## src/rtl/pong_pkg.sv

```systemverilog
// Shared constants for the pong input stage: default timing parameters and the
// speed-level width, ceiling and saturating increment.
package pong_pkg;

    localparam int DEB_CYCLES_DEF = 500_000;
    localparam int TICK_BASE_DEF  = 25_000_000;
    localparam int TICK_STEP_DEF  = 2_500_000;
    localparam int TICK_MIN_DEF   = 6_250_000;
    localparam int CNT_W_DEF      = 25;

    localparam int               SPD_W   = 3;
    localparam logic [SPD_W-1:0] SPD_MAX = 3'd7;

    function automatic logic [SPD_W-1:0] spd_inc(input logic [SPD_W-1:0] lvl);
        if (lvl == SPD_MAX) begin
            return SPD_MAX;
        end else begin
            return lvl + 3'd1;
        end
    endfunction

endpackage

```

## src/rtl/pong_debounce.sv

```systemverilog
// One paddle button: two-flop synchroniser, stable-cycle counter and a one-cycle
// pulse on the edge where the debounced level is accepted as high.
module pong_debounce
    import pong_pkg::*;
#(
    parameter int DEB_CYCLES = DEB_CYCLES_DEF
) (
    input  logic clk,
    input  logic reset,
    input  logic raw,
    output logic rise
);

    localparam int              DW       = (DEB_CYCLES > 1) ? $clog2(DEB_CYCLES) : 1;
    localparam logic [DW-1:0]   CNT_LAST = DW'(DEB_CYCLES - 1);
    localparam logic [DW-1:0]   CNT_ONE  = DW'(1'b1);
    localparam logic [DW-1:0]   CNT_ZERO = {DW{1'b0}};

    logic          sync1_r;
    logic          sync2_r;
    logic          db_r;
    logic [DW-1:0] cnt_r;
    logic          accept_s;

    // Bring the asynchronous button into the clk domain.
    always_ff @(posedge clk or posedge reset) begin
        if (reset) begin
            sync1_r <= 1'b0;
            sync2_r <= 1'b0;
        end else begin
            sync1_r <= raw;
            sync2_r <= sync1_r;
        end
    end

    // A change is accepted once it has persisted for DEB_CYCLES consecutive edges.
    always_comb begin
        accept_s = 1'b0;
        if ((sync2_r != db_r) && (cnt_r == CNT_LAST)) begin
            accept_s = 1'b1;
        end else begin
            accept_s = 1'b0;
        end
    end

    // Stable counter; any return to the accepted level restarts the count.
    always_ff @(posedge clk or posedge reset) begin
        if (reset) begin
            db_r  <= 1'b0;
            cnt_r <= CNT_ZERO;
        end else if (sync2_r == db_r) begin
            cnt_r <= CNT_ZERO;
        end else if (accept_s) begin
            db_r  <= sync2_r;
            cnt_r <= CNT_ZERO;
        end else begin
            cnt_r <= cnt_r + CNT_ONE;
        end
    end

    assign rise = accept_s & sync2_r;

endmodule

```

## src/rtl/pong_input_stage.sv

```systemverilog
// Front end of the ping-pong game: debounced, latched paddle presses plus the
// game tick whose period shortens with each return and restores on a miss.
module pong_input_stage
    import pong_pkg::*;
#(
    parameter int DEB_CYCLES = DEB_CYCLES_DEF,
    parameter int TICK_BASE  = TICK_BASE_DEF,
    parameter int TICK_STEP  = TICK_STEP_DEF,
    parameter int TICK_MIN   = TICK_MIN_DEF,
    parameter int CNT_W      = CNT_W_DEF
) (
    input  logic             clk,
    input  logic             reset,
    input  logic             btn0_raw,
    input  logic             btn1_raw,
    input  logic             run,
    input  logic             hit_ack,
    input  logic             miss,
    output logic             tick,
    output logic             p0_hit,
    output logic             p1_hit,
    output logic [SPD_W-1:0] speed_lvl
);

    localparam int               CW1     = CNT_W + 1;
    localparam logic [CNT_W-1:0] BASE_V  = CNT_W'(TICK_BASE);
    localparam logic [CNT_W-1:0] STEP_V  = CNT_W'(TICK_STEP);
    localparam logic [CNT_W-1:0] MIN_V   = CNT_W'(TICK_MIN);
    localparam logic [CNT_W-1:0] ONE_V   = CNT_W'(1'b1);
    localparam logic [CNT_W-1:0] ZERO_V  = {CNT_W{1'b0}};
    // Smallest period that can take a full step without dropping below the floor.
    localparam logic [CW1-1:0]   FLOOR_V = CW1'(TICK_MIN) + CW1'(TICK_STEP);

    logic             rise0_s;
    logic             rise1_s;
    logic [CNT_W-1:0] tick_cnt_r;
    logic [CNT_W-1:0] cur_period_r;
    logic [CNT_W-1:0] reload_s;
    logic [CNT_W-1:0] period_nxt_s;
    logic [SPD_W-1:0] speed_r;
    logic [SPD_W-1:0] speed_nxt_s;
    logic             tick_r;
    logic             p0_hit_r;
    logic             p1_hit_r;

    pong_debounce #(.DEB_CYCLES(DEB_CYCLES)) u_deb0 (
        .clk   (clk),
        .reset (reset),
        .raw   (btn0_raw),
        .rise  (rise0_s)
    );

    pong_debounce #(.DEB_CYCLES(DEB_CYCLES)) u_deb1 (
        .clk   (clk),
        .reset (reset),
        .raw   (btn1_raw),
        .rise  (rise1_s)
    );

    assign reload_s = cur_period_r - ONE_V;

    // Tick down-counter; the new period only applies at the next reload.
    always_ff @(posedge clk or posedge reset) begin
        if (reset) begin
            tick_cnt_r <= BASE_V - ONE_V;
            tick_r     <= 1'b0;
        end else if (!run) begin
            tick_cnt_r <= reload_s;
            tick_r     <= 1'b0;
        end else if (tick_cnt_r == ZERO_V) begin
            tick_cnt_r <= reload_s;
            tick_r     <= 1'b1;
        end else begin
            tick_cnt_r <= tick_cnt_r - ONE_V;
            tick_r     <= 1'b0;
        end
    end

    // Next period and speed level; miss overrides hit_ack.
    always_comb begin
        period_nxt_s = cur_period_r;
        speed_nxt_s  = speed_r;
        if (miss) begin
            period_nxt_s = BASE_V;
            speed_nxt_s  = {SPD_W{1'b0}};
        end else if (hit_ack) begin
            if ({1'b0, cur_period_r} >= FLOOR_V) begin
                period_nxt_s = cur_period_r - STEP_V;
            end else begin
                period_nxt_s = MIN_V;
            end
            speed_nxt_s = spd_inc(speed_r);
        end else begin
            period_nxt_s = cur_period_r;
            speed_nxt_s  = speed_r;
        end
    end

    // Speed state registers.
    always_ff @(posedge clk or posedge reset) begin
        if (reset) begin
            cur_period_r <= BASE_V;
            speed_r      <= {SPD_W{1'b0}};
        end else begin
            cur_period_r <= period_nxt_s;
            speed_r      <= speed_nxt_s;
        end
    end

    // Press latches: consumed on the edge ending a tick cycle, a fresh press wins.
    always_ff @(posedge clk or posedge reset) begin
        if (reset) begin
            p0_hit_r <= 1'b0;
            p1_hit_r <= 1'b0;
        end else begin
            if (rise0_s) begin
                p0_hit_r <= 1'b1;
            end else if (tick_r) begin
                p0_hit_r <= 1'b0;
            end else begin
                p0_hit_r <= p0_hit_r;
            end
            if (rise1_s) begin
                p1_hit_r <= 1'b1;
            end else if (tick_r) begin
                p1_hit_r <= 1'b0;
            end else begin
                p1_hit_r <= p1_hit_r;
            end
        end
    end

    assign tick      = tick_r;
    assign p0_hit    = p0_hit_r;
    assign p1_hit    = p1_hit_r;
    assign speed_lvl = speed_r;

endmodule

```

## config.mk

```make
export PLATFORM = ihp-sg13g2
export DESIGN_NAME = pong_input_stage
export DESIGN_NICKNAME = d
export VERILOG_FILES = /design/src/rtl/pong_pkg.sv /design/src/rtl/pong_debounce.sv /design/src/rtl/pong_input_stage.sv
export SDC_FILE = /design/constraint.sdc
export NUM_CORES = 1
export LEC_CHECK = 0
export BUFFER_PORTS_ARGS = -buffer_cell sg13g2_buf_2
export CORE_MARGIN = 20
export CORE_UTILIZATION = 36
export CTS_CLUSTER_SIZE = 5
export DETAILED_ROUTE_END_ITERATION = 10
export PLACE_DENSITY = 0.52
export SYNTH_ARGS = -nofsm -noshare
export SYNTH_HDL_FRONTEND = slang
export SYNTH_SLANG_ARGS = --single-unit
```

## constraint.sdc

```tcl
create_clock -name clk -period 4.6 [get_ports clk]
set_clock_uncertainty 0.2 [all_clocks]
set_input_delay 0.46 -clock clk [delete_from_list [all_inputs] [get_ports clk]]
set_output_delay 0.46 -clock clk [all_outputs]
set_load 0.005 [all_outputs]
```

## ihp-sg13g2_excerpts/config.mk

```make
# Excerpt of ihp-sg13g2/config.mk
# The design's config.mk overrides what is set with ?=.
export DONT_USE_CELLS += \
sg13g2_lgcp_1 \
sg13g2_sighold \
sg13g2_slgcp_1 \
sg13g2_dfrbp_2
export CORE_MARGIN ?= 17.5
export PLACE_DENSITY ?= 0.65
export MIN_ROUTING_LAYER    ?= Metal2
export MAX_ROUTING_LAYER    ?= Metal5
```

## ihp-sg13g2_excerpts/tech.lef

```lef
# Excerpt of ihp-sg13g2/lef/sg13g2_tech.lef
LAYER Metal1
  TYPE ROUTING ;
  DIRECTION HORIZONTAL ;
  PITCH 0.42 ;
  WIDTH 0.16 ;
END Metal1
LAYER Metal2
  TYPE ROUTING ;
  DIRECTION VERTICAL ;
  PITCH 0.48 ;
  WIDTH 0.20 ;
END Metal2
LAYER Metal3
  TYPE ROUTING ;
  DIRECTION HORIZONTAL ;
  PITCH 0.42 ;
  WIDTH 0.20 ;
END Metal3
LAYER Metal4
  TYPE ROUTING ;
  DIRECTION VERTICAL ;
  PITCH 0.48 ;
  WIDTH 0.20 ;
END Metal4
LAYER Metal5
  TYPE ROUTING ;
  DIRECTION HORIZONTAL ;
  PITCH 0.42 ;
  WIDTH 0.20 ;
END Metal5
# Excerpt of ihp-sg13g2/lef/sg13g2_stdcell.lef
SITE CoreSite
  CLASS CORE ;
  SIZE 0.48 BY 3.78 ;
END CoreSite
```

## ihp-sg13g2_excerpts/setRC.tcl

```tcl
# Excerpt of ihp-sg13g2/setRC.tcl
# Resistance in kohm and capacitance in pF, per um of wire. Final timing uses extracted values instead.
set_layer_rc -layer Metal2 -resistance 2.53519E-03 -capacitance 1.69121E-04
set_layer_rc -layer Metal3 -resistance 1.54329E-03 -capacitance 1.82832E-04
set_layer_rc -layer Metal4 -resistance 6.31424E-04 -capacitance 1.66454E-04
set_layer_rc -layer Metal5 -resistance 6.84051E-04 -capacitance 8.57431E-05
set_wire_rc -signal -resistance 2.07259E-03 -capacitance 1.73072E-04
set_wire_rc -clock -resistance 2.48603E-03 -capacitance 1.44812E-04
```

## ihp-sg13g2_excerpts/cells.lib

```liberty
/* An excerpt, not the whole library; the values are those that the flow read. It holds, for a
   selection of cell families, the type with the most instances after synthesis of the first run.
   Some cells of the worst setup path after layout of the first run are included. Delay tables are
   given for some arcs of that path. Further tables are examples, with their first few index points
   only. Everything else is left out. */
/* ihp-sg13g2/lib/sg13g2_stdcell_typ_1p20V_25C.lib */
library (sg13g2_stdcell_typ_1p20V_25C) {
  delay_model : table_lookup;
  capacitive_load_unit (1,pf);
  leakage_power_unit : "1pW";
  time_unit : "1ns";
  voltage_unit : "1V";
  input_threshold_pct_fall : 50;
  input_threshold_pct_rise : 50;
  nom_temperature : 25;
  nom_voltage : 1.2;
  output_threshold_pct_fall : 50;
  output_threshold_pct_rise : 50;
  slew_lower_threshold_pct_fall : 20;
  slew_lower_threshold_pct_rise : 20;
  slew_upper_threshold_pct_fall : 80;
  slew_upper_threshold_pct_rise : 80;
  operating_conditions (sg13g2_stdcell_typ_1p20V_25C) {
    process : 1;
    temperature : 25;
    voltage : 1.2;
  }
  power_lut_template (POWER_7x7ds1) {
    variable_1 : input_transition_time;
    variable_2 : total_output_net_capacitance;
  }
  lu_table_template (TIMING_DELAY_7x7ds1) {
    variable_1 : input_net_transition;
    variable_2 : total_output_net_capacitance;
  }
  power_lut_template (passive_POWER_7x1ds1) {
    variable_1 : input_transition_time;
  }
  cell (sg13g2_dfrbpq_1) {
    area : 48.9888;
    cell_leakage_power : 510.516;
    pin (Q) {
      direction : "output";
      function : "IQ";
      max_capacitance : 0.3;
      timing () {
        related_pin : "CLK";
        timing_sense : non_unate;
        timing_type : rising_edge;
        cell_rise (TIMING_DELAY_7x7ds1) {
          index_1 ("0.0186, 0.0966, 0.174, 0.3294, 0.6408, 1.263, 2.5074");
          index_2 ("0.001, 0.0234, 0.039, 0.0648, 0.108, 0.18, 0.3");
          values ( \
            "0.156312, 0.221556, 0.264872, 0.336742, 0.456284, 0.655461, 0.98727", \
            "0.193883, 0.259702, 0.303134, 0.374646, 0.494267, 0.693571, 1.02603", \
            "0.219552, 0.28525, 0.328671, 0.400172, 0.519756, 0.718981, 1.05283", \
            "0.258003, 0.323679, 0.367198, 0.438686, 0.558207, 0.75734, 1.0894", \
            "0.313349, 0.378983, 0.422406, 0.494019, 0.613563, 0.812697, 1.14462", \
            "0.389671, 0.455303, 0.498808, 0.570266, 0.689911, 0.889149, 1.22102", \
            "0.492522, 0.55849, 0.601935, 0.673454, 0.793027, 0.992345, 1.32417" \
          );
        }
      }
    }
    pin (CLK) {
      direction : "input";
      capacitance : 0.00276968;
      internal_power () {
        rise_power (passive_POWER_7x1ds1) {
          index_1 ("0.0186, 0.0966, 0.174");
          values ( \
            "0.0110468, 0.0106605, 0.0106869" \
          );
        }
      }
    }
    pin (D) {
      direction : "input";
      capacitance : 0.00141962;
    }
    pin (RESET_B) {
      direction : "input";
      capacitance : 0.00508666;
    }
    ff (IQ,IQN) {
      clear : "RESET_B'";
      clocked_on : "CLK";
      next_state : "D";
    }
  }
  cell (sg13g2_nor2_1) {
    area : 7.2576;
    cell_leakage_power : 82.9235;
    pin (Y) {
      direction : "output";
      function : "!(A+B)";
      max_capacitance : 0.3;
      timing () {
        related_pin : "A";
        timing_sense : negative_unate;
        timing_type : combinational;
        cell_fall (TIMING_DELAY_7x7ds1) {
          index_1 ("0.0186, 0.0966, 0.174, 0.3294, 0.6408, 1.263, 2.5074");
          index_2 ("0.001, 0.0234, 0.039, 0.0648, 0.108, 0.18, 0.3");
          values ( \
            "0.025147, 0.0766595, 0.111257, 0.168277, 0.263659, 0.422567, 0.687349", \
            "0.0514367, 0.123247, 0.160424, 0.218452, 0.313842, 0.472716, 0.7375", \
            "0.0665129, 0.158645, 0.202051, 0.265063, 0.362905, 0.521918, 0.786488", \
            "0.0866908, 0.21205, 0.267323, 0.343777, 0.45335, 0.618683, 0.883989", \
            "0.113926, 0.290583, 0.365769, 0.466, 0.602317, 0.793894, 1.07699", \
            "0.148626, 0.400171, 0.507214, 0.64446, 0.829718, 1.07396, 1.41199", \
            "0.191444, 0.541828, 0.697173, 0.897456, 1.15292, 1.49153, 1.93182" \
          );
        }
      }
    }
    pin (A) {
      direction : "input";
      capacitance : 0.00304068;
    }
    pin (B) {
      direction : "input";
      capacitance : 0.00291906;
    }
  }
  cell (sg13g2_o21ai_1) {
    area : 9.072;
    pin (Y) {
      direction : "output";
      function : "!((A1+A2)*B1)";
      max_capacitance : 0.3;
      timing () {
        related_pin : "A2";
        timing_sense : negative_unate;
        timing_type : combinational;
        cell_rise (TIMING_DELAY_7x7ds1) {
          index_1 ("0.0186, 0.0966, 0.174, 0.3294, 0.6408, 1.263, 2.5074");
          index_2 ("0.001, 0.0234, 0.039, 0.0648, 0.108, 0.18, 0.3");
          values ( \
            "0.0584838, 0.216364, 0.323736, 0.501108, 0.797254, 1.29094, 2.11355", \
            "0.0878974, 0.251992, 0.359716, 0.537206, 0.834034, 1.32767, 2.1505", \
            "0.108542, 0.286795, 0.394957, 0.572486, 0.869307, 1.3633, 2.186", \
            "0.138326, 0.351492, 0.466028, 0.646014, 0.942668, 1.43697, 2.25916", \
            "0.182284, 0.454787, 0.590403, 0.787454, 1.09313, 1.58775, 2.4096", \
            "0.246029, 0.602823, 0.773941, 1.01491, 1.36082, 1.8818, 2.7062", \
            "0.341258, 0.812032, 1.03885, 1.34698, 1.78162, 2.39048, 3.28783" \
          );
        }
      }
    }
    pin (A1) {
      direction : "input";
      capacitance : 0.00337155;
    }
    pin (A2) {
      direction : "input";
      capacitance : 0.0033406;
    }
    pin (B1) {
      direction : "input";
      capacitance : 0.00320963;
    }
  }
  cell (sg13g2_xnor2_1) {
    area : 14.5152;
    cell_leakage_power : 194.767;
    pin (Y) {
      direction : "output";
      function : "!(A^B)";
      max_capacitance : 0.3;
      internal_power () {
        related_pin : "B";
        rise_power (POWER_7x7ds1) {
          index_1 ("0.0186, 0.0966, 0.174");
          index_2 ("0.001, 0.0234");
          values ( \
            "0.00795466, 0.0079216", \
            "0.00761747, 0.00777512", \
            "0.00762305, 0.00778906" \
          );
        }
      }
    }
    pin (A) {
      direction : "input";
      capacitance : 0.00562179;
    }
    pin (B) {
      direction : "input";
      capacitance : 0.00508831;
    }
  }
}
```

== Cells and area after synthesis of the first run, for the excerpt's cell types ==
Cells by type
  dfrbpq_1: number 96, area of all instances 4702.9 um^2
  nor2_1: number 80, area of all instances 580.6 um^2
  xnor2_1: number 53, area of all instances 769.3 um^2
  o21ai_1: number 30, area of all instances 272.2 um^2
  other types (27): number 293, area of all instances 2953.7 um^2
  all cells: number 552, area of all instances 9278.7 um^2

== Slew, load and delay along the final worst setup path of the first run ==
Extracted parasitics: loads include the wires, and delays are computed at the effective capacitance, not at the whole load.
Start of the path
  path type: flip-flop to flip-flop
  launch clock arrival: 0.2928 ns
Arc by arc
  dfrbpq_1: arc CLK to Q, transitions rise to rise, input wire delay 0.0000 ns, input transition 0.0285 ns, output load 0.0226 pF, cell delay 0.2240 ns, arrival at the output 0.5169 ns
  nand4_1: arc A to Y, transitions rise to fall, input wire delay 0.0002 ns, input transition 0.0986 ns, output load 0.0191 pF, cell delay 0.2344 ns, arrival at the output 0.7514 ns
  nor4_2: arc A to Y, transitions fall to rise, input wire delay 0.0002 ns, input transition 0.2386 ns, output load 0.0133 pF, cell delay 0.2390 ns, arrival at the output 0.9906 ns
  and4_1: arc C to X, transitions rise to rise, input wire delay 0.0002 ns, input transition 0.1750 ns, output load 0.0185 pF, cell delay 0.2519 ns, arrival at the output 1.2427 ns
  nand4_1: arc D to Y, transitions rise to fall, input wire delay 0.0003 ns, input transition 0.0992 ns, output load 0.0080 pF, cell delay 0.1657 ns, arrival at the output 1.4087 ns
  o21ai_1: arc A2 to Y, transitions fall to rise, input wire delay 0.0001 ns, input transition 0.1276 ns, output load 0.0105 pF, cell delay 0.1684 ns, arrival at the output 1.5772 ns
  buf_1: arc A to X, transitions rise to rise, input wire delay 0.0001 ns, input transition 0.1451 ns, output load 0.0338 pF, cell delay 0.1916 ns, arrival at the output 1.7688 ns
  buf_1: arc A to X, transitions rise to rise, input wire delay 0.0006 ns, input transition 0.1439 ns, output load 0.0388 pF, cell delay 0.2049 ns, arrival at the output 1.9744 ns
  nor2_1: arc A to Y, transitions rise to fall, input wire delay 0.0007 ns, input transition 0.1635 ns, output load 0.0063 pF, cell delay 0.0856 ns, arrival at the output 2.0607 ns
  a21oi_2: arc B1 to Y, transitions fall to rise, input wire delay 0.0000 ns, input transition 0.0553 ns, output load 0.0028 pF, cell delay 0.0578 ns, arrival at the output 2.1185 ns
End of the path
  arrival time: 2.1185 ns
  data required time: 4.5726 ns
  setup slack: 2.4541 ns

==> impl_metrics.toml, run 1 <==
[timing]
setup_tns_ps = 0
period_minus_slack_ps = 2150
fmax_mhz = 466
rsz0062_at_grt = "false"
tightest_slew_ps = 530
drv_slew = 0
max-slew-margin-rel_pct = 78.9
finalSetupViolations = 0
drv_fanout = 1
fin_crit_sh_pct = 46.7
finalHoldViolCount = 0

[die]
die_y_microns = 201
ios = 13
num_rows = 41
die_width_microns = 201
coreArea_sq_um = 24800
die-area_sq_um = 40200
taps = 0
start_util_pct = 37.3

[outcome]
outcome = "finished with violations"
violations = "max-fanout violations"

[clock_network]
post_cts_resized = 0
clk_pin_slew_ps = 30
cts_tree = "done"
h-tree-depth = 4
cts_buffers = 17
clk-insertion-delay-late_ps = 290
cts_buffer_depth = 2
root_buffer = "buf_8"
clock_sink_count = 96

[placement]
portBuffers = 12
place_hpwl_microns = 9730
gp_congestion = 0.471
dp.cells = 554

[synthesis]
synth-seq-cells = 96
syn_area_sq_um = 9280
avgSynthCellArea_sq_um = 16.8
ys_seq_area_share_pct = 50.7
synthFlopType = "dfrbpq_1"
synthCells = 552
ys_warn_count = 1
synth_top_area_share_pct = 50.7
yosysMostFrequentCell = "dfrbpq_1"
synth_cell_types = 31
synth_area_leader_cell = "dfrbpq_1"
synth_area_leaders = "dfrbpq_1 (51%), xnor2_1 (8.3%), nor2_1 (6.3%), xor2_1 (4.7%), o21ai_1 (2.9%)"
synthTopCellsByCount = "dfrbpq_1 (96), nor2_1 (80), xnor2_1 (53), nand2_1 (37)"
syn_nets = 559

[critical_path]
r2r-start = "tick_cnt_r[0]"
r2r-end = "tick_cnt_r[12]"
startpoint = "tick_cnt_r[0]"
crit_path_end = "tick_cnt_r[12]"
cp.arrival_ps = 2120
r2r_cells = 9
r2r_setup_slack_ps = 2450
cp_max_fo = 8
criticalPathCategory = "flip-flop to flip-flop"
cp-end-kind = "flip-flop"
critical_path.startpoint_type = "flip-flop"
required_ps = 4570

[finish]
areaGrowthSynthToFinish_pct = 7.41
instances_no_fill = 572
n_antenna_cell = 0
fillers = 1527
layout-drive-gt1-share_pct = 6.29
nNetsFinal = 581

[drt]
vias = 3639
ant_nets = 0
first_iter_violations = 120
drt-total-wl_microns = 13100
via_per_inst = 6.36
drc = 0
wl_per_cell_microns = 23.0
drtPass1Iterations = 4

[hold_path]
hp-class = "flip-flop to flip-flop"

[global_route]
first_global_vias = 3784
grt_start_max_net_pins = 17
antenna_found_initial = 0
grt_overflow = 0
grt_usage_pct = 4.65
grt_pass1_wl_microns = 22100

[power]
p_per_area_nw_per_um2 = 213
ir_worst_vdd_v = 0.00297
p_leak_nw = 978

[run]
maxCapViolations = 0
==> area by class of cell <==
class / instances / area, sq um / area share, %
multi-input combinational: 396 / 4070 / 40.8
sequential: 96 / 4700 / 47.2
clock buffer: 17 / 749 / 7.52
inverter: 23 / 125 / 1.26
timing repair buffer: 40 / 321 / 3.22
==> cells in the final DEF (no fill, tap or decap), types with 5 or more instances in the layout <==
| cell | count |
|---|---|
| buf_1 | 27 |
| inv_1 | 23 |
| nand2b_1 | 14 |
| nor4_1 | 9 |
| nand3_1 | 22 |
| or2_1 | 8 |
| and2_1 | 8 |
| buf_16 | 16 |
| a221oi_1 | 5 |
| a21o_1 | 5 |
| nor2_1 | 80 |
| a21oi_1 | 22 |
| xor2_1 | 30 |
| o21ai_1 | 30 |
| nand2_1 | 37 |
| dfrbpq_1 | 96 |
| nor3_1 | 18 |
| nor2b_1 | 12 |
| xnor2_1 | 53 |
| buf_2 | 12 |
| nand4_1 | 16 |
==> per-stage QoR <==
stage	power [mW]	area, sq um	hold WS (ps)	util [%]	setup WS [ps]
finish	2.12	9970	2.70	40.1	2450
global route	2.19	9970	6.19	40.1	2250
CTS	2.14	9970	2.97	40.1	2440
detailed placement	1.37	9200	-9.06	37.0	2480
global placement	1.37	9200	-15.3	37.0	2530
floorplan	1.35	9280	-16.4	-	2080
==> sequential cells by signal, summed over array words and instances, names as in the netlist <==
register        count
p0_hit              1
u_deb1.cnt_r       19
cur_period_r       21
u_deb0.db_r         1
u_deb1.sync2_r      1
tick_cnt_r         25
u_deb1.sync1_r      1
p1_hit              1
speed_lvl           3
u_deb0.sync2_r      1
u_deb1.db_r         1
tick                1
u_deb0.sync1_r      1
u_deb0.cnt_r       19
==> how the worst min path moves through the flow <==
stage | cells after the start | slack, ps | start | endpoint
6_report | 0 | 3 | u_deb1.sync1_r | u_deb1.sync2_r
3_3_place_gp | 0 | -20 | u_deb0.sync1_r | u_deb0.sync2_r
2_1_floorplan | 0 | -20 | u_deb0.sync1_r | u_deb0.sync2_r
3_5_place_dp | 0 | -9 | u_deb0.sync1_r | u_deb0.sync2_r
4_1_cts | 0 | 3 | u_deb1.sync1_r | u_deb1.sync2_r
5_1_grt | 0 | 6 | u_deb1.sync1_r | u_deb1.sync2_r
==> critical path, stage by stage, from the launching register on <==
cell and delay [ps]:
dfrbpq_1 220, nand4_1 230, nor4_2 240, and4_1 250, nand4_1 170, o21ai_1 170, buf_1 190, buf_1 200
nor2_1 90, a21oi_2 60
==> power by group <==
group / switching, mW / internal [mW]
Clock: 0.243 / 0.520
Combinational: 0.0711 / 0.0564
Sequential: 0.0374 / 1.19
Total: 0.352 / 1.77
==> logic make-up after synthesis <==
logic type,count (synthesis),share of synthesized area [%]
AND/OR/NAND/NOR,241,22.7
flip-flops,96,50.7
XOR/XNOR,83,13.0
AO/OA/AOI/OAI,69,7.53
buffers and inverters,60,5.48
multiplexers,3,0.587
==> per-layer routing <==
layer / GRT usage (%) / vias to the layer above / wire (microns)
Metal5: 0 / - / 0
Metal1: - / 1950 / -
Metal4: 0 / 0 / 164
Metal3: 8.21 / 42 / 6200
Metal2: 10.6 / 1647 / 6770
==> timing repair <==
item / in CTS / in global routing
hold buffers: 1 / 0
setup buffers: 0 / 0
endpoints found under the hold margin: 1 / 0
(Power assumes the default switching activity.)
==> run 2: changes to the inputs <==
--- a/config.mk
+++ b/config.mk
@@ -5,6 +5,7 @@
 export SDC_FILE = /design/constraint.sdc
 export NUM_CORES = 1
 export LEC_CHECK = 0
+export ABC_AREA = 1
 export BUFFER_PORTS_ARGS = -buffer_cell sg13g2_buf_2
 export CORE_MARGIN = 20
 export CORE_UTILIZATION = 36
==> constraint.sdc (replaced) <==
create_clock -name clk -period 2.13 [get_ports clk]
set_clock_uncertainty 0.2 [all_clocks]
set_input_delay 0.213 -clock clk [delete_from_list [all_inputs] [get_ports clk]]
set_output_delay 0.213 -clock clk [all_outputs]
set_load 0.005 [all_outputs]
==> impl_metrics.toml, run 2 <==
[drt]
vias = 4009
ant_nets = 0
wl_per_cell_microns = 21.8
drc = 0
via_per_inst = 5.97
metal2_length_microns = 8080
drtPass1Iterations = 4
route.metal4.wl_microns = 236
drt-total-wl_microns = 14600
dr_wl_metal3_microns = 6330
first_iter_violations = 200

[timing]
setup_tns_ps = 0
rsz0062_at_grt = "true"
fmax_mhz = 498
finalSetupViolations = 0
drv_slew = 0
fin_ws_ps = 122
finalHoldViolCount = 0
drv_fanout = 1
max-slew-margin-rel_pct = 86.6
fin_crit_sh_pct = 94.3
tightest_slew_ps = 337
period_minus_slack_ps = 2010

[placement]
dp_slack_ps = 105
portBuffers = 12
placedInstanceArea_sq_um = 9220
gp_congestion = 0.463
place_hpwl_microns = 10900

[finish]
reg_top3 = "tick_cnt_r x25, cur_period_r x21"
layout-drive-gt1-share_pct = 9.23
multi_input_area_sq_um = 3630
layout_common_cells = "dfrbpq_1 (96), inv_1 (92), nand2_1 (83)"
largest_register_ffs = 25
areaGrowthSynthToFinish_pct = 13.8
final_util_pct = 41.8
stdcell_area_sq_um = 10200
fillers = 1520
largest_register = "tick_cnt_r"
nNetsFinal = 681
n_antenna_cell = 0
final_common_cell = "dfrbpq_1"
seq_area_sq_um = 4700

[global_route]
grt_overflow = 0
antenna_found_initial = 0
grt_usage_pct = 5.11
first_global_vias = 4022
grt_pass1_wl_microns = 23500
grt_start_max_net_pins = 17

[synthesis]
yosysMostFrequentCell = "dfrbpq_1"
synth_area_leader_cell = "dfrbpq_1"
synth_top_area_share_pct = 52.4
ys_warn_count = 1
ys_seq_area_share_pct = 52.4
syn_area_sq_um = 8970
synthCells = 602
synth_area_leaders = "dfrbpq_1 (52%), nand2_1 (6.8%), nor2_1 (6.4%), inv_1 (5.7%), o21ai_1 (5.0%)"
synthTopCellsByCount = "dfrbpq_1 (96), inv_1 (94), nand2_1 (84), nor2_1 (79), o21ai_1 (49)"
synth_cell_types = 29
synthFlopType = "dfrbpq_1"
syn_nets = 609
avgSynthCellArea_sq_um = 14.9
synth-seq-cells = 96

[power]
p_total_mw = 5.08
p_leak_nw = 933
clockPowerShare_pct = 32.7
swShare_pct = 19.5
intPower_mw = 4.09
power_frac_comb_pct = 10.9
ir_worst_vdd_v = 0.00448
p_seq_share_pct = 56.4
p_per_area_nw_per_um2 = 498
p_sw_mw = 0.992

[die]
die_y_microns = 198
coreArea_sq_um = 24400
taps = 0
ios = 13
die_width_microns = 198
num_rows = 41
die-area_sq_um = 39100
start_util_pct = 36.8

[critical_path]
cp.arrival_ps = 1970
slowest_delay_ps = 220
path_cells = "nand3_1 > nor2b_2 > nand4_1 > nor3_2 > nand4_1 > nor3_2 > nand3_1 > nand2_1 > buf_2 > buf_1 > nand2_1 > o21ai_1"
required_ps = 2090
crit_slowest_cell = "dfrbpq_1"
criticalPathCategory = "flip-flop to flip-flop"
cp-end-kind = "flip-flop"
cp_max_fo = 8
critical_path.startpoint_type = "flip-flop"

[clock_network]
cts_tree = "done"
clk_pin_slew_ps = 30
clock_sink_count = 96
cts_buffer_depth = 2
h-tree-depth = 4
root_buffer = "buf_8"
cts_buffers = 17
clk-insertion-delay-late_ps = 290

[outcome]
violations = "max-fanout violations"
outcome = "finished with violations"

[run]
maxCapViolations = 0

[hold_path]
hp-class = "flip-flop to flip-flop"
[run 2: kinds of logic after synthesis]
family | Yosys count | synth area share, %
flops | 96 | 52.4
xor+xnor | 29 | 4.69
simple gates | 290 | 27.5
compound gates | 79 | 8.11
buf+inv | 108 | 7.26
[run 2: repair_timing]
item	CTS	global route
setup buffers	0	10
gates resized for setup	0	9
hold buffers	8	0
hold endpoints to repair	18	0
setup endpoints to repair	0	19
[run 2: worst max-delay path: cells and delay by family (launching register included)]
family	cells	cell delay (ps)
simple gates	9	1140
flops	1	220
buf+inv	2	260
compound gates	1	40
[run 2: metal layers]
metal	global-route usage (%)	vias up	part of all wire, %
Metal4	0.0457	0	1.6
Metal1	-	2164	-
Metal3	8.02	40	43
Metal5	0	-	0
Metal2	13.0	1805	55
[run 2: power groups by stage]
| stage | Sequential (mW) | Clock [mW] | Combinational, mW |
|---|---|---|---|
| finish | 2.86 | 1.66 | 0.555 |
| global route | 2.88 | 1.75 | 0.628 |
| CTS | 2.86 | 1.69 | 0.549 |
| detailed placement | 2.88 | 0 | 0.535 |
| global placement | 2.88 | 0 | 0.526 |
| floorplan | 2.85 | 0 | 0.415 |
[run 2: cell type report]
class	instances	share of cell area (%)
Clock buffer	17	7.34
Timing Repair Buffer	66	5.87
Sequential cell	96	46.1
Multi-Input combinational cell	398	35.6
Inverter	95	5.12
[run 2: final timing paths]
check	from	endpoint	slack, ps	depth (start not counted)
worst max-delay path	tick_cnt_r[0]	tick_cnt_r[18]	120	12
worst min-delay path	u_deb1.cnt_r[0]	u_deb1.cnt_r[0]	80	1
worst max register to register	tick_cnt_r[0]	tick_cnt_r[18]	120	12
worst min register to register	u_deb1.cnt_r[0]	u_deb1.cnt_r[0]	80	1
max in group asynchronous	reset	u_deb0.cnt_r[3]	820	6
min in group asynchronous	reset	u_deb0.sync2_r	340	3
[run 2: metrics by stage]
step / hold WS (ps) / cells
global placement: -8.77 / 637
CTS: 82.4 / 662
floorplan: -16.4 / 602
finish: 84.2 / 672
detailed placement: -10.2 / 637
global route: 95.5 / 672
==> run 3: changes to the inputs <==
--- a/config.mk
+++ b/config.mk
@@ -5,7 +5,7 @@
 export SDC_FILE = /design/constraint.sdc
 export NUM_CORES = 1
 export LEC_CHECK = 0
-export ABC_AREA = 1
+export ABC_AREA = 0
 export BUFFER_PORTS_ARGS = -buffer_cell sg13g2_buf_2
 export CORE_MARGIN = 20
 export CORE_UTILIZATION = 36
@@ -14,4 +14,5 @@
 export PLACE_DENSITY = 0.52
 export SYNTH_ARGS = -nofsm -noshare
 export SYNTH_HDL_FRONTEND = slang
+export SYNTH_HIERARCHICAL = 1
 export SYNTH_SLANG_ARGS = --single-unit
==> impl_metrics.toml, run 3 <==
[die]
die_y_microns = 203
ios = 13
start_util_pct = 37.1
die_width_microns = 203
num_rows = 42
taps = 0
coreArea_sq_um = 25800
die-area_sq_um = 41300

[critical_path]
critical_path.startpoint_type = "flip-flop"
cp-end-kind = "flip-flop"
required_ps = 2100
cp.arrival_ps = 1820
startpoint = "tick_cnt_r[0]"
criticalPathCategory = "flip-flop to flip-flop"
cp_max_fo = 8
r2r-start = "tick_cnt_r[0]"

[placement]
place_hpwl_microns = 11100
portBuffers = 12
gp_congestion = 0.476
dp.cells = 598

[drt]
ant_nets = 0
via_per_inst = 6.48
drtPass1Iterations = 4
vias = 4032
first_iter_violations = 179
drt-total-wl_microns = 14900
wl_per_cell_microns = 24.0
drc = 0

[synthesis]
syn_nets = 579
synth_comb_area_leader = "simple AND/OR/NAND/NOR gates"
synth_xor_area_share_pct = 11.4
synthCells = 572
ys_seq_area_share_pct = 49.1
avgSynthCellArea_sq_um = 16.7
synthTopCellsByCount = "dfrbpq_1 (96), nor2_1 (70), xnor2_1 (54), inv_1 (38), nand2_1 (34)"
syn_area_sq_um = 9580
synth_cell_types = 35
synth_area_leader_cell = "dfrbpq_1"
synth_area_leaders = "dfrbpq_1 (49%), xnor2_1 (8.2%), nor2_1 (5.3%), xor2_1 (3.2%), o21ai_1 (2.9%)"
synth.mux.area_fraction_pct = 1.52
synth_compound_area_share_pct = 9.22
yosysMostFrequentCell = "dfrbpq_1"
synth_top_area_share_pct = 49.1
ys_warn_count = 5
synthFlopType = "dfrbpq_1"
synth-simple-area-share_pct = 24.1
synth-seq-cells = 96

[global_route]
antenna_found_initial = 0
grt_usage_pct = 5.00
grt_pass1_wl_microns = 24500
grt_start_max_net_pins = 17
grt_overflow = 0
first_global_vias = 4179

[finish]
instances_no_fill = 622
final_util_pct = 40.9
layout_common_cells = "dfrbpq_1 (96), nor2_1 (70), xnor2_1 (54)"
largest_register = "tick_cnt_r"
nNetsFinal = 631
largest_register_ffs = 25
areaGrowthSynthToFinish_pct = 10.3
reg_top3 = "tick_cnt_r x25, cur_period_r x21"
final_common_cell = "dfrbpq_1"
layout-drive-gt1-share_pct = 7.72
multi_input_area_sq_um = 4430
seq_area_sq_um = 4700
fillers = 1597
n_antenna_cell = 0

[power]
clockPowerShare_pct = 36.1
p_leak_nw = 1000
p_per_area_nw_per_um2 = 436
power_frac_comb_pct = 6.4
p_seq_share_pct = 57.5
ir_worst_vdd_v = 0.00523
p_sw_mw = 0.781
intPower_mw = 3.83
swShare_pct = 16.9

[timing]
drv_fanout = 1
fmax_mhz = 540
tightest_slew_ps = 401
finalSetupViolations = 0
fin_crit_sh_pct = 86.9
setup_tns_ps = 0
drv_slew = 0
max-slew-margin-rel_pct = 84.0
rsz0062_at_grt = "false"
finalHoldViolCount = 0
period_minus_slack_ps = 1850

[run]
maxCapViolations = 0

[clock_network]
cts_tree = "done"
h-tree-depth = 4
cts_buffers = 17
root_buffer = "buf_8"
clock_sink_count = 96
cts_buffer_depth = 2
clk-insertion-delay-late_ps = 300
clk_pin_slew_ps = 30

[outcome]
violations = "max-fanout violations"
outcome = "finished with violations"

[hold_path]
hold_start = "u_deb0/sync1_r"
hp-class = "flip-flop to flip-flop"
[run 3: changes by cell type in the layout (fill, tap and decap cells not counted), moves of 11 or more]
cell / before / now
inv_1: 92 / 38
nand2_1: 83 / 34
xnor2_1: 23 / 54
o21ai_1: 49 / 31
nor3_1: 44 / 27
xor2_1: 6 / 21
nor4_1: 6 / 19
a21o_1: 1 / 12
[run 3: area by class of cell]
type	instances	area share, %
inverters	38	1.96
multi-input cells	417	41.9
flip-flops and latches	96	44.5
repair buffers	54	4.57
clock buffers	17	7.09
[run 3: path summary, 6_finish.rpt]
path                       cells after the start  slack (ps)         endpoint
setup / recovery                               8         280    tick_cnt_r[6]
hold reg to reg                                0           4   u_deb0/sync2_r
setup reg to reg                               8         280    tick_cnt_r[6]
min in group asynchronous                      3         390  u_deb1/cnt_r[9]
hold / removal                                 0           4   u_deb0/sync2_r
max in group asynchronous                      5         760     speed_lvl[2]
[run 3: power by group through the flow]
stage / combinational (mW) / clock (mW) / sequential [mW]
floorplan: 0.229 / 0 / 2.65
global placement: 0.287 / 0 / 2.67
detailed placement: 0.289 / 0 / 2.67
CTS: 0.297 / 1.70 / 2.65
global route: 0.332 / 1.77 / 2.66
finish: 0.294 / 1.67 / 2.65
[run 3: repair_timing]
item                                    in CTS  in global routing
gates resized for setup                      0                  0
hold endpoints to repair                     6                  1
setup buffers                                0                  0
endpoints found under the setup margin       0                  0
hold buffers                                 6                  1
[run 3: cell families (layout without fill, tap and decap cells)]
group,Yosys count,after routing
multiplexers,8,8
flip-flops,96,96
XOR/XNOR,75,75
AND/OR/NAND/NOR,250,250
AO/OA/AOI/OAI,84,84
buffers and inverters,59,109
[run 3: per-layer routing]
| layer | track usage, % | vias to the layer above | wire, microns |
|---|---|---|---|
| Metal1 | - | 2143 | - |
| Metal2 | 11.8 | 1845 | 7830 |
| Metal3 | 8.53 | 44 | 6890 |
| Metal4 | 0 | 0 | 220 |
| Metal5 | 0 | - | 0 |
[run 3: worst max-delay path: stages, from the launching register on]
cell and delay, ps:
dfrbpq_1 230, and4_1 230, and4_1 210, nand4_1 170, o21ai_1 210, buf_2 170
buf_1 170, nor2_1 80, a21oi_2 60
[run 3: metrics by stage]
stage | setup WS (ps) | cell area (sq um) | hold WS (ps) | power (mW)
2_1_floorplan | 599 | 9580 | -16.4 | 2.88
6_report | 280 | 10600 | 4.06 | 4.61
4_1_cts | 260 | 10600 | 2.29 | 4.65
3_5_place_dp | 301 | 9710 | -15.8 | 2.96
3_3_place_gp | 355 | 9710 | -15.4 | 2.95
5_1_grt | 109 | 10600 | 14.3 | 4.76
